--- src/rtl/dmem_ctrl.sv ---
// Data-memory controller: arbitrates the CPU and loader ports onto one BRAM port,
// builds RV32 byte-lane enables/store data and extends load data on the response.
module dmem_ctrl #(
    parameter int ADDR_BITS    = 10,
    parameter int STARVE_LIMIT = 4
) (
    input  logic                 clk,
    input  logic                 rst,
    input  logic                 c_req,
    input  logic                 c_we,
    input  logic [2:0]           c_funct3,
    input  logic [31:0]          c_addr,
    input  logic [31:0]          c_wdata,
    output logic                 c_gnt,
    output logic                 c_rvalid,
    output logic [31:0]          c_rdata,
    output logic                 c_err,
    input  logic                 d_req,
    input  logic                 d_we,
    input  logic [2:0]           d_funct3,
    input  logic [31:0]          d_addr,
    input  logic [31:0]          d_wdata,
    output logic                 d_gnt,
    output logic                 d_rvalid,
    output logic [31:0]          d_rdata,
    output logic                 d_err,
    output logic                 bram_ena,
    output logic [3:0]           bram_wea,
    output logic [ADDR_BITS-1:0] bram_addra,
    output logic [31:0]          bram_dina,
    input  logic [31:0]          bram_douta
);

    localparam logic [2:0] LIMIT = 3'(STARVE_LIMIT);

    // Handshake: a requester holds req and its fields until gnt (combinational, same
    // cycle); the single response (rvalid/rdata/err) follows exactly one cycle later.
    logic [2:0]  starve_cnt;
    logic        d_win;
    logic        any_gnt;
    logic        sel_we;
    logic [2:0]  sel_f3;
    logic [31:0] sel_addr;
    logic [31:0] sel_wdata;
    logic [1:0]  off;
    logic        legal;
    logic        unused_addr_bits;

    logic        rsp_valid;
    logic        rsp_owner;
    logic        rsp_we;
    logic [2:0]  rsp_funct3;
    logic [1:0]  rsp_off;
    logic        rsp_err;
    logic [31:0] shifted;
    logic [31:0] rsp_data;

    assign d_win = d_req && ((starve_cnt >= LIMIT) || !c_req);

    always_comb begin
        c_gnt = 1'b0;
        d_gnt = 1'b0;
        if (!rst) begin
            d_gnt = d_win;
            c_gnt = c_req && !d_win;
        end
    end

    assign any_gnt   = c_gnt || d_gnt;
    assign sel_we    = d_gnt ? d_we     : c_we;
    assign sel_f3    = d_gnt ? d_funct3 : c_funct3;
    assign sel_addr  = d_gnt ? d_addr   : c_addr;
    assign sel_wdata = d_gnt ? d_wdata  : c_wdata;
    assign off       = sel_addr[1:0];
    // Bytes above the BRAM range alias onto it.
    assign unused_addr_bits = ^sel_addr[31:ADDR_BITS+2];

    always_comb begin
        case (sel_f3)
            3'b000, 3'b100: legal = 1'b1;
            3'b001, 3'b101: legal = !off[0];
            3'b010:         legal = (off == 2'b00);
            default:        legal = 1'b0;
        endcase
    end

    always_comb begin
        bram_ena   = 1'b0;
        bram_wea   = 4'b0000;
        bram_addra = '0;
        bram_dina  = 32'h0;
        if (any_gnt && legal) begin
            bram_ena   = 1'b1;
            bram_addra = sel_addr[ADDR_BITS+1:2];
            if (sel_we) begin
                case (sel_f3[1:0])
                    2'b00: begin
                        bram_wea  = 4'b0001 << off;
                        bram_dina = {4{sel_wdata[7:0]}};
                    end
                    2'b01: begin
                        bram_wea  = 4'b0011 << off;
                        bram_dina = {2{sel_wdata[15:0]}};
                    end
                    default: begin
                        bram_wea  = 4'b1111;
                        bram_dina = sel_wdata;
                    end
                endcase
            end
        end
    end

    always_ff @(posedge clk or posedge rst) begin
        if (rst) begin
            starve_cnt <= 3'd0;
        end else if (d_gnt) begin
            starve_cnt <= 3'd0;
        end else if (d_req && (starve_cnt != 3'd7)) begin
            starve_cnt <= starve_cnt + 3'd1;
        end
    end

    always_ff @(posedge clk or posedge rst) begin
        if (rst) begin
            rsp_valid  <= 1'b0;
            rsp_owner  <= 1'b0;
            rsp_we     <= 1'b0;
            rsp_funct3 <= 3'b000;
            rsp_off    <= 2'b00;
            rsp_err    <= 1'b0;
        end else begin
            rsp_valid <= any_gnt;
            if (any_gnt) begin
                rsp_owner  <= d_gnt;
                rsp_we     <= sel_we;
                rsp_funct3 <= sel_f3;
                rsp_off    <= off;
                rsp_err    <= !legal;
            end
        end
    end

    always_comb begin
        shifted = bram_douta >> {rsp_off, 3'b000};
        case (rsp_funct3)
            3'b000:  rsp_data = {{24{shifted[7]}}, shifted[7:0]};
            3'b100:  rsp_data = {24'h0, shifted[7:0]};
            3'b001:  rsp_data = {{16{shifted[15]}}, shifted[15:0]};
            3'b101:  rsp_data = {16'h0, shifted[15:0]};
            default: rsp_data = shifted;
        endcase
        if (rsp_we || rsp_err) begin
            rsp_data = 32'h0;
        end
    end

    assign c_rvalid = rsp_valid && !rsp_owner;
    assign d_rvalid = rsp_valid && rsp_owner;
    assign c_rdata  = c_rvalid ? rsp_data : 32'h0;
    assign d_rdata  = d_rvalid ? rsp_data : 32'h0;
    assign c_err    = c_rvalid && rsp_err;
    assign d_err    = d_rvalid && rsp_err;

endmodule

--- config.mk ---
export PLATFORM = asap7
export DESIGN_NAME = dmem_ctrl
export DESIGN_NICKNAME = d
export VERILOG_FILES = /design/src/rtl/dmem_ctrl.sv
export SDC_FILE = /design/constraint.sdc
export NUM_CORES = 1
export LEC_CHECK = 0
export BUFFER_PORTS_ARGS = -buffer_cell BUFx2_ASAP7_75t_R
export CAP_MARGIN = 20
export CELL_PAD_IN_SITES_DETAIL_PLACEMENT = 1
export CELL_PAD_IN_SITES_GLOBAL_PLACEMENT = 1
export CORE_UTILIZATION = 27
export CORNER = BC
export CTS_CLUSTER_SIZE = 12
export DETAILED_ROUTE_END_ITERATION = 8
export GPL_ROUTABILITY_DRIVEN = 1
export HOLD_SLACK_MARGIN = 3.0
export PLACE_DENSITY_LB_ADDON = 0.1
export SLEW_MARGIN = 30
export SYNTH_ARGS = -nofsm -noshare
export SYNTH_HDL_FRONTEND = slang
export SYNTH_SLANG_ARGS = --single-unit
--- constraint.sdc ---
# times in ps, capacitances in fF
create_clock -name clk -period 240 [get_ports clk]
set_clock_uncertainty 5 [all_clocks]
set_input_delay 48 -clock clk [delete_from_list [all_inputs] [get_ports clk]]
set_output_delay 48 -clock clk [all_outputs]
set_load 5 [all_outputs]
==> summary.txt, run 1 <==
outcome = finished with violations
failing checks = setup timing
dpl ws = -47.3 ps
Max Clock Freq = 3.22 GHz
Clk Latency, worst-skew pair = 36 ps
fraction of layout cells with a size suffix above 1 = 0.737
H-tree levels = 1
drt drc = 0
total CTS buffers = 3
FILL cells = 1361
post-synth cell types = 28
Final period util = 1.29
P per Cell Area = 10500 nW/um^2
Area Growth Syn to Fin = 77.9%
HPWL Detailed = 1740 um
largest net degree at the start of global routing = 29
placed instance area = 76.5 sq um
Core Rows = 49
leakage power = 73.5 nW
Slew Limit Fails = 0
post-layout util = 0.494
root buffer cell = BUFx4
register area share after synthesis = 0.0917
number of global-route vias before repair = 6284
Overall Global Routing Usage = 0.102
via count = 6079
Hold Crit Class = input port to register
starting density of the core = 0.278
Bufs on Longest Clock Path = 2
global-route wire length before repair = 3210 um
Reg2Reg Depth = 9
Final Power = 923 uW
CTS sink count = 12
most frequent cells in the layout = BUFx2, BUFx6f, AND2x2, BUFx3, OA21x2
Slew HR = 0.822
Syn Area/Cell = 0.0987 sq um
Synth Register Bits = 12
Boundary Pins = 289
Peak VDD IR = 2.70 mV
hold depth = 3
CP Class = register to output port
WP data required = 187 ps
Seq pwr share = 0.117
CP Capture Type = output port
CTS Hold Bufs = 0
antenna cell count = 0
post-layout min period = 311 ps
Final ANT Viol Nets = 0
final std cells w/o fill = 918
worst slew pin tran = 57.0 ps
Final setup viols = 112
final net count = 994
placer's final routability congestion estimate = 0.560
sw power = 394 uW
Mapped Area = 49.6 sq um
Fin. Hold Viols = 0
Die H = 15.6 um
max-cap viol count = 0
final setup margin = -70.5 ps
clk slew on worst S/H paths = 12 ps
Detailed Routing Iterations Pass 1 = 4
Worst Path Arrival = 258 ps
I/O Buffers = 248
Synth Warn # = 1
drt wl/cell = 2.27 um
cell count after synthesis = 503
Cell Int Power = 529 uW
TritonCTS clock tree = done
remaining global-route overflow = 0
1st-iter DRT viols = 149
most common cell after layout, fill and taps aside = BUFx2
startpoint types = register
RSZ-0062 raised after global routing = true
die area = 242 sq um
clock power share = 0.057
WL final = 2090 um
placed cells = 887
Die Width = 15.6 um
Sw Ratio = 0.427
Vias/cell = 6.62
Logic pwr share = 0.825
Core Area = 179 sq um
top fanout value on the critical path = 6
post-route cell area = 88.3 sq um
-- path summary, 6_finish.rpt --
check                                            end  slack, ps                      start
hold reg to reg                   rsp_we$_DFFE_PP0P_         44         rsp_we$_DFFE_PP0P_
hold / removal                    rsp_we$_DFFE_PP0P_         37                       c_we
setup reg to reg                 rsp_err$_DFFE_PP0P_          4  starve_cnt[2]$_DFFE_PP0P_
min in group asynchronous  starve_cnt[2]$_DFFE_PP0P_         50                        rst
setup / recovery                         bram_wea[0]        -71  starve_cnt[2]$_DFFE_PP0P_
max in group asynchronous     rsp_off[0]$_DFFE_PP0P_        161                        rst
-- power by group through the flow --
| stage | sequential, mW | clock (mW) | combinational [mW] |
|---|---|---|---|
| global placement | 0.111 | 0 | 0.650 |
| floorplan | 0.115 | 0 | 0.466 |
| global route | 0.110 | 0.0562 | 0.794 |
| finish | 0.108 | 0.0529 | 0.762 |
| detailed placement | 0.112 | 0 | 0.657 |
| CTS | 0.108 | 0.0546 | 0.755 |
-- cells by family (layout without fill, tap and decap cells) --
logic type,count (synthesis),count (layout),share of synthesized area
AND/OR/NAND/NOR,241,241,0.436
AO/OA/AOI/OAI,179,179,0.373
buffers and inverters,70,376,0.0990
flip-flops,12,12,0.0917
other,1,12,0.000881
-- through the flow --
step           hold slack (ps)  setup TNS [ps]
2_1_floorplan             41.9           -1384
3_3_place_gp              43.5           -2666
3_5_place_dp              44.4           -2870
4_1_cts                   36.2           -5758
5_1_grt                   36.7           -6521
6_report                  36.7           -5754
-- cells in the mapped netlist --
master | instances | area share
OR2x2 | 2 | 0.0035
OA33x2 | 1 | 0.0029
OR4x1 | 1 | 0.0021
INVx2 | 2 | 0.0024
OA21x2 | 70 | 0.14
OAI21x1 | 4 | 0.0094
NAND2x1 | 34 | 0.060
NOR2x1 | 20 | 0.035
AND3x1 | 26 | 0.046
AND5x1 | 1 | 0.0024
BUFx6f | 4 | 0.012
BUFx2 | 38 | 0.056
AO22x1 | 1 | 0.0026
AO221x1 | 7 | 0.021
AND2x4 | 1 | 0.0029
AO21x1 | 55 | 0.097
OA211x2 | 34 | 0.080
AO32x1 | 1 | 0.0024
DFFASRHQNx1 | 12 | 0.092
OR5x1 | 9 | 0.021
INVx1 | 23 | 0.020
TIEHIx1 | 1 | 0.00088
AOI21x1 | 6 | 0.014
OR3x1 | 20 | 0.035
BUFx12f | 1 | 0.0053
AND2x2 | 115 | 0.20
BUFx3 | 2 | 0.0035
AND4x1 | 12 | 0.025
-- state kept, by name, indices dropped and copies added (netlist names) --
signal	flops
rsp_valid	1
rsp_off	2
rsp_we	1
rsp_owner	1
rsp_err	1
starve_cnt	3
rsp_funct3	3
-- cell type report --
type	count	area, sq um	area share
multi-input cells	420	43.1	0.488
inverters	25	1.21	0.0137
tie cells	12	0.525	0.00595
flip-flops and latches	12	4.55	0.0515
repair buffers	348	35.7	0.405
well taps	98	2.86	0.0324
clock buffers	3	0.306	0.00347
-- timing repair --
item,in CTS,in global routing
endpoints found under the setup margin,113,113
pin swaps,30,27
setup buffers,19,4
cloned,9,1
resized for setup,338,22
-- per-layer routing --
metal	track usage	vias up	wire length [um]
M1	-	2395	-
M6	0	0	0
M7	0	-	0
M2	0.212	3143	780
M4	0.0420	142	202
M5	0.0546	0	196
M3	0.193	399	907
-- worst max-delay path, stage by stage, from the launching register on --
cell and delay [ps]:
DFFASRHQNx1 45, AND2x4 19, OR3x2 32, BUFx6f 17, AOI21x1 11, OA211x2 35
BUFx6f 19, BUFx3 13, AND2x4 13, BUFx6f 13
Note: power is estimated with default switching activity, not from simulation.
==> inputs of run 2 (changes only) <==
Settings changed: ABC_AREA set to 1, CORE_ASPECT_RATIO set to 1.1, CORE_UTILIZATION 27 to 29.
==> summary.txt, run 2 <==
Detailed Routing Iterations Pass 1 = 4 (unchanged)
RSZ-0062 raised after global routing = true (unchanged)
Die Width = 15.5 um (was 15.6 um)
max-cap viol count = 0 (unchanged)
cell count after synthesis = 563 (was 503)
post-synth cell types = 23 (was 28)
placed instance area = 85.8 sq um (was 76.5 sq um)
Core Rows = 54 (was 49)
I/O Buffers = 248 (unchanged)
WL final = 2100 um (was 2090 um)
largest net degree at the start of global routing = 33 (was 29)
largest cells by area after synthesis = NOR2x1, OAI21x1, DFFASRHQNx1, NOR2x2, AO21x1 (was AND2x2, OA21x2, AO21x1, DFFASRHQNx1, OA211x2)
clk slew on worst S/H paths = 12 ps (about the same)
remaining global-route overflow = 0 (unchanged)
clock power share = 0.064 (was 0.057)
die area = 261 sq um (was 242 sq um)
CTS Hold Bufs = 0 (unchanged)
Fin. Hold Viols = 0 (unchanged)
Slew Limit Fails = 0 (unchanged)
Area Growth Syn to Fin = 66.4% (was 77.9%)
CP Capture Type = output port (unchanged)
worst slew pin tran = 66.2 ps (was 57.0 ps)
Clk Latency, worst-skew pair = 35 ps (was 36 ps)
final setup margin = -73.9 ps (was -70.5 ps)
Synth Register Bits = 12 (unchanged)
biggest regs = rsp_funct3 (3), starve_cnt (3), rsp_off (2) (unchanged)
Main synth FF type = DFFASRHQNx1 (unchanged)
register area share after synthesis = 0.0782 (was 0.0917)
H-tree levels = 1 (unchanged)
Peak VDD IR = 3.34 mV (was 2.70 mV)
starting density of the core = 0.297 (was 0.278)
TritonCTS clock tree = done (unchanged)
ys async rst share = 1.00 (unchanged)
most common library cells after synthesis = NOR2x1, OAI21x1, AO21x1, AND3x1, INVx1 (was AND2x2, OA21x2, AO21x1, BUFx2)
Worst Path Arrival = 261 ps (was 258 ps)
Synth Warn # = 1 (unchanged)
M4 Wirelength = 210 um (was 202 um)
post-layout util = 0.494 (about the same)
failing checks = setup timing (unchanged)
Slew HR = 0.793 (was 0.822)
placed cells = 977 (was 887)
P per Cell Area = 11700 nW/um^2 (was 10500 nW/um^2)
Die H = 16.9 um (was 15.6 um)
area fraction of the dominant cell type after synthesis = 0.227 (was 0.203)
Cell Int Power = 572 uW (was 529 uW)
Overall Global Routing Usage = 0.0963 (was 0.102)
Final period util = 1.31 (was 1.29)
Hold Crit Class = register to register (was input port to register)
CP Class = register to output port (unchanged)
Max Clock Freq = 3.19 GHz (was 3.22 GHz)
most common cell after layout, fill and taps aside = BUFx3 (was BUFx2)
total CTS buffers = 3 (unchanged)
sw power = 557 uW (was 394 uW)
Sw Ratio = 0.494 (was 0.427)
WP data required = 187 ps (about the same)
global-route wire length before repair = 3310 um (was 3210 um)
post-layout min period = 314 ps (was 311 ps)
most frequent cells in the layout = BUFx3, BUFx2, NOR2x1, BUFx6f, OAI21x1 (was BUFx2, BUFx6f, AND2x2, BUFx3, OA21x2)
Mapped Area = 58.2 sq um (was 49.6 sq um)
drt wl/cell = 2.07 um (was 2.27 um)
Synth area leader = NOR2x1 (was AND2x2)
final net count = 1077 (was 994)
Core Area = 196 sq um (was 179 sq um)
Bufs on Longest Clock Path = 2 (unchanged)
placer's final routability congestion estimate = 0.604 (was 0.560)
wire length on M2 = 750 um (was 780 um)
Vias/cell = 6.06 (was 6.62)
drt drc = 0 (unchanged)
Boundary Pins = 289 (unchanged)
CTS sink count = 12 (unchanged)
via count = 6132 (was 6079)
Seq pwr share = 0.094 (was 0.117)
outcome = finished with violations (unchanged)
final std cells w/o fill = 1012 (was 918)
post-route cell area = 96.8 sq um (was 88.3 sq um)
Final ANT Viol Nets = 0 (unchanged)
Final setup viols = 113 (was 112)
1st-iter DRT viols = 96 (was 149)
root buffer cell = BUFx4 (unchanged)
setup TNS = -5844 ps (was -5754 ps)
number of global-route vias before repair = 6501 (was 6284)
Final Hold Slack = 43.7 ps (was 36.7 ps)
top fanout value on the critical path = 7 (was 6)
startpoint types = register (unchanged)
fraction of layout cells with a size suffix above 1 = 0.554 (was 0.737)
leakage power = 65.9 nW (was 73.5 nW)
antenna cell count = 0 (unchanged)
count leader, synth = NOR2x1 (was AND2x2)
Logic pwr share = 0.842 (was 0.825)
routed wl M3 = 1010 um (was 907 um)
Syn Area/Cell = 0.103 sq um (was 0.0987 sq um)
HPWL Detailed = 1810 um (was 1740 um)
run 2: routing by layer:
metal | part of all wire | GRT usage | vias up
M1 | - | - | 2510
M2 | 0.36 | 0.193 | 3153
M3 | 0.48 | 0.201 | 348
M4 | 0.10 | 0.0405 | 121
M5 | 0.060 | 0.0321 | 0
M6 | 0 | 0 | 0
M7 | 0 | 0 | -
run 2: critical path, stage by stage (launching register included):
cell	delay, ps
DFFASRHQNx1	52
INVx2	12
OAI21x1	9
BUFx6f	16
OAI21x1	13
NAND2x2	12
NAND2x2	14
NOR2x2	9
OAI21x1	11
BUFx6f	18
BUFx12f	19
NOR2x1	10
BUFx3	17
run 2: stage by stage:
step | worst slack (ps) | power, mW
2_1_floorplan | -42.0 | 0.720
6_report | -73.9 | 1.13
3_5_place_dp | -60.9 | 0.933
5_1_grt | -83.9 | 1.17
4_1_cts | -71.2 | 1.11
3_3_place_gp | -56.9 | 0.923
run 2: worst paths after layout:
check	startpoint	to	slack, ps	cells past startpoint
worst max-delay path	starve_cnt[2]$_DFFE_PP0P_	bram_dina[31]	-74	12
worst min-delay path	rsp_we$_DFFE_PP0P_	rsp_we$_DFFE_PP0P_	44	2
worst max register to register	starve_cnt[2]$_DFFE_PP0P_	rsp_funct3[1]$_DFFE_PP0P_	36	8
worst min register to register	rsp_we$_DFFE_PP0P_	rsp_we$_DFFE_PP0P_	44	2
max in group asynchronous	rst	starve_cnt[0]$_DFFE_PP0P_	147	4
min in group asynchronous	rst	starve_cnt[2]$_DFFE_PP0P_	64	4
run 2: final cells by class:
class	count	area [sq um]
repair buffers	371	36.4
well taps	108	3.15
fillers	1514	99.3
flip-flops and latches	12	4.55
inverters	41	2.01
clock buffers	4	0.481
multi-input cells	464	49.6
tie cells	12	0.525
run 2: timing repair:
| action | CTS | global route |
|---|---|---|
| pin swaps | 38 | 27 |
| hold endpoints to repair | 0 | 0 |
| setup buffers | 18 | 13 |
| resized for setup | 257 | 18 |
| setup endpoints to repair | 112 | 113 |
| cloned | 5 | 0 |
run 2: power by group through the flow:
stage	Sequential (mW)	Combinational [mW]	Clock, mW
finish	0.107	0.951	0.0722
global route	0.108	0.988	0.0762
CTS	0.108	0.928	0.0731
detailed placement	0.110	0.823	0
global placement	0.109	0.814	0
floorplan	0.106	0.614	0
run 2: logic make-up (layout without fill, tap and decap cells):
family	after synthesis	count (layout)	share of synthesized area
flip-flops	12	12	0.0782
AND/OR/NAND/NOR	276	276	0.472
AO/OA/AOI/OAI	188	188	0.347
buffers and inverters	86	416	0.102
other	1	12	0.000752
==> inputs of run 3 (changes only) <==
Settings changed: SKIP_LAST_GASP set to 1.
==> summary.txt, run 3 (synthesis gave the netlist of run 2 again) <==
outcome = finished with violations (unchanged)
failing checks = setup timing (unchanged)
Final Hold Slack = 43.8 ps (was 43.7 ps)
cell count along the critical path = 12 (unchanged)
startpoint types = register (unchanged)
Clk Latency, worst-skew pair = 36 ps (was 35 ps)
Crit path largest cell delay = 52 ps (about the same)
Die Width = 15.5 um (unchanged)
CP Class = register to output port (unchanged)
most frequent CP cell = OAI21x1 (unchanged)
Detailed Routing Iterations Pass 1 = 2 (was 4)
worst slew pin tran = 68.8 ps (was 66.2 ps)
clock power share = 0.064 (about the same)
total CTS buffers = 3 (unchanged)
Final setup viols = 113 (unchanged)
Slew HR = 0.785 (was 0.793)
P per Cell Area = 11700 nW/um^2 (about the same)
fraction of layout cells with a size suffix above 1 = 0.552 (was 0.554)
most frequent cells in the layout = BUFx3, BUFx2, NOR2x1, OAI21x1, BUFx6f (was BUFx3, BUFx2, NOR2x1, BUFx6f, OAI21x1)
1st-iter DRT viols = 75 (was 96)
Final ANT Viol Nets = 0 (unchanged)
CP Capture Type = output port (unchanged)
remaining global-route overflow = 0 (unchanged)
TritonCTS clock tree = done (unchanged)
Hold Crit Class = register to register (unchanged)
post-layout util = 0.494 (about the same)
starting density of the core = 0.297 (unchanged)
clk slew on worst S/H paths = 12 ps (about the same)
final setup margin = -74.0 ps (was -73.9 ps)
Critical path origin = starve_cnt[2]$_DFFE_PP0P_ (unchanged)
WP data required = 187 ps (about the same)
Critical path buffers and inverters = 6 (was 5)
dpl ws = -60.9 ps (unchanged)
die area = 261 sq um (unchanged)
Die H = 16.9 um (unchanged)
root buffer cell = BUFx4 (unchanged)
FF-to-FF setup slack = 36 ps (about the same)
global-route wire length before repair = 3300 um (was 3310 um)
Slew Limit Fails = 0 (unchanged)
Core Area = 196 sq um (unchanged)
I/O Buffers = 248 (unchanged)
Cell Chain, Critical Path = INVx2 > OAI21x1 > BUFx6f > OAI21x1 > NAND2x2 > OAI21x1 > INVx1 > OAI21x1 > BUFx6f > BUFx12f > NOR2x1 > BUFx3 (was INVx2 > OAI21x1 > BUFx6f > OAI21x1 > NAND2x2 > NAND2x2 > NOR2x2 > OAI21x1 > BUFx6f > BUFx12f > NOR2x1 > BUFx3)
Reg2Reg Depth = 9 (was 8)
top fanout value on the critical path = 7 (unchanged)
FF-to-FF Start = starve_cnt[2]$_DFFE_PP0P_ (unchanged)
biggest regs = rsp_funct3 (3), starve_cnt (3), rsp_off (2) (unchanged)
HPWL Detailed = 1810 um (unchanged)
Seq pwr share = 0.094 (about the same)
post-layout min period = 314 ps (about the same)
CP Capture Point = bram_dina[31] (unchanged)
Top delay family on crit path = buffers and inverters (unchanged)
leakage power = 65.9 nW (about the same)
Peak VDD IR = 3.35 mV (was 3.34 mV)
Fin. Hold Viols = 0 (unchanged)
slowest CP cell = DFFASRHQNx1 (unchanged)
RSZ-0062 raised after global routing = true (unchanged)
Max Clock Freq = 3.18 GHz (was 3.19 GHz)
Overall Global Routing Usage = 0.0961 (was 0.0963)
via count = 6193 (was 6132)
Sw Ratio = 0.493 (was 0.494)
WL final = 2110 um (was 2100 um)
antenna cell count = 0 (unchanged)
CTS sink count = 12 (unchanged)
final std cells w/o fill = 1013 (was 1012)
Worst Path Arrival = 261 ps (about the same)
Logic pwr share = 0.841 (was 0.842)
max-cap viol count = 0 (unchanged)
FILL cells = 1516 (was 1514)
placer's final routability congestion estimate = 0.604 (unchanged)
drt wl/cell = 2.08 um (was 2.07 um)
Cell Int Power = 574 uW (was 572 uW)
sw power = 558 uW (was 557 uW)
placed cells = 977 (unchanged)
R2R Path End = rsp_funct3[1]$_DFFE_PP0P_ (unchanged)
Area Growth Syn to Fin = 66.4% (about the same)
largest net degree at the start of global routing = 33 (unchanged)
Final Power = 1.13 mW (about the same)
drt drc = 0 (unchanged)
H-tree levels = 1 (unchanged)
Final period util = 1.31 (about the same)
Boundary Pins = 289 (unchanged)
final net count = 1078 (was 1077)
Vias/cell = 6.11 (was 6.06)
number of global-route vias before repair = 6490 (was 6501)
most common cell after layout, fill and taps aside = BUFx3 (unchanged)
Bufs on Longest Clock Path = 2 (unchanged)
Core Rows = 54 (unchanged)
run 3: cell types whose count changed in the layout (fill, tap and decap cells not counted), sizes merged:
| cell | delta |
|---|---|
| BUF | +1 |
run 3: metrics by stage:
| step | area (sq um) | setup TNS, ps |
|---|---|---|
| after floorplan | 60.1 | -1869 |
| after global placement | 85.8 | -3028 |
| after detailed placement | 85.8 | -3420 |
| after CTS | 94.8 | -5949 |
| after global routing | 96.8 | -6828 |
| final | 96.8 | -5895 |
run 3: routing by layer:
layer	track usage	wire length [um]	vias up
M1	-	-	2512
M2	0.194	754	3205
M7	0	0	-
M4	0.0405	208	121
M6	0	0	0
M5	0.0317	120	0
M3	0.200	1020	355
run 3: final cells by class:
cell class              count  area, sq um  area share
clock buffers               4        0.481     0.00497
inverters                  41         2.01      0.0208
multi-input cells         464         49.5       0.512
flip-flops and latches     12         4.55      0.0470
well taps                 108         3.15      0.0325
tie cells                  12        0.525     0.00542
repair buffers            372         36.6       0.378
run 3: worst min-delay path by stage:
stage	end	slack, ps	cells past startpoint	startpoint
finish	rsp_we$_DFFE_PP0P_	44	2	rsp_we$_DFFE_PP0P_
global route	starve_cnt[0]$_DFFE_PP0P_	44	3	d_req
CTS	starve_cnt[0]$_DFFE_PP0P_	44	3	d_req
detailed placement	starve_cnt[1]$_DFFE_PP0P_	44	1	starve_cnt[1]$_DFFE_PP0P_
global placement	rsp_we$_DFFE_PP0P_	43	2	rsp_we$_DFFE_PP0P_
floorplan	rsp_we$_DFFE_PP0P_	42	2	rsp_we$_DFFE_PP0P_
run 3: tightest hold or removal path, stage by stage (launching register included):
cell and delay, ps:
DFFASRHQNx1 40, INVx1 7, AO21x1 15
run 3: power groups by stage:
stage               sequential, mW  clock, mW  combinational (mW)
floorplan                    0.106          0               0.614
global placement             0.109          0               0.814
detailed placement           0.110          0               0.823
CTS                          0.108     0.0731               0.921
global route                 0.108     0.0762               0.990
finish                       0.107     0.0727               0.952
run 3: what timing repair did:
action,CTS,global route
setup buffers,18,14
hold buffers,0,0
cloned,5,0
resized for setup,241,31
pin swaps,30,34
hold endpoints to repair,0,0
endpoints found under the setup margin,112,113
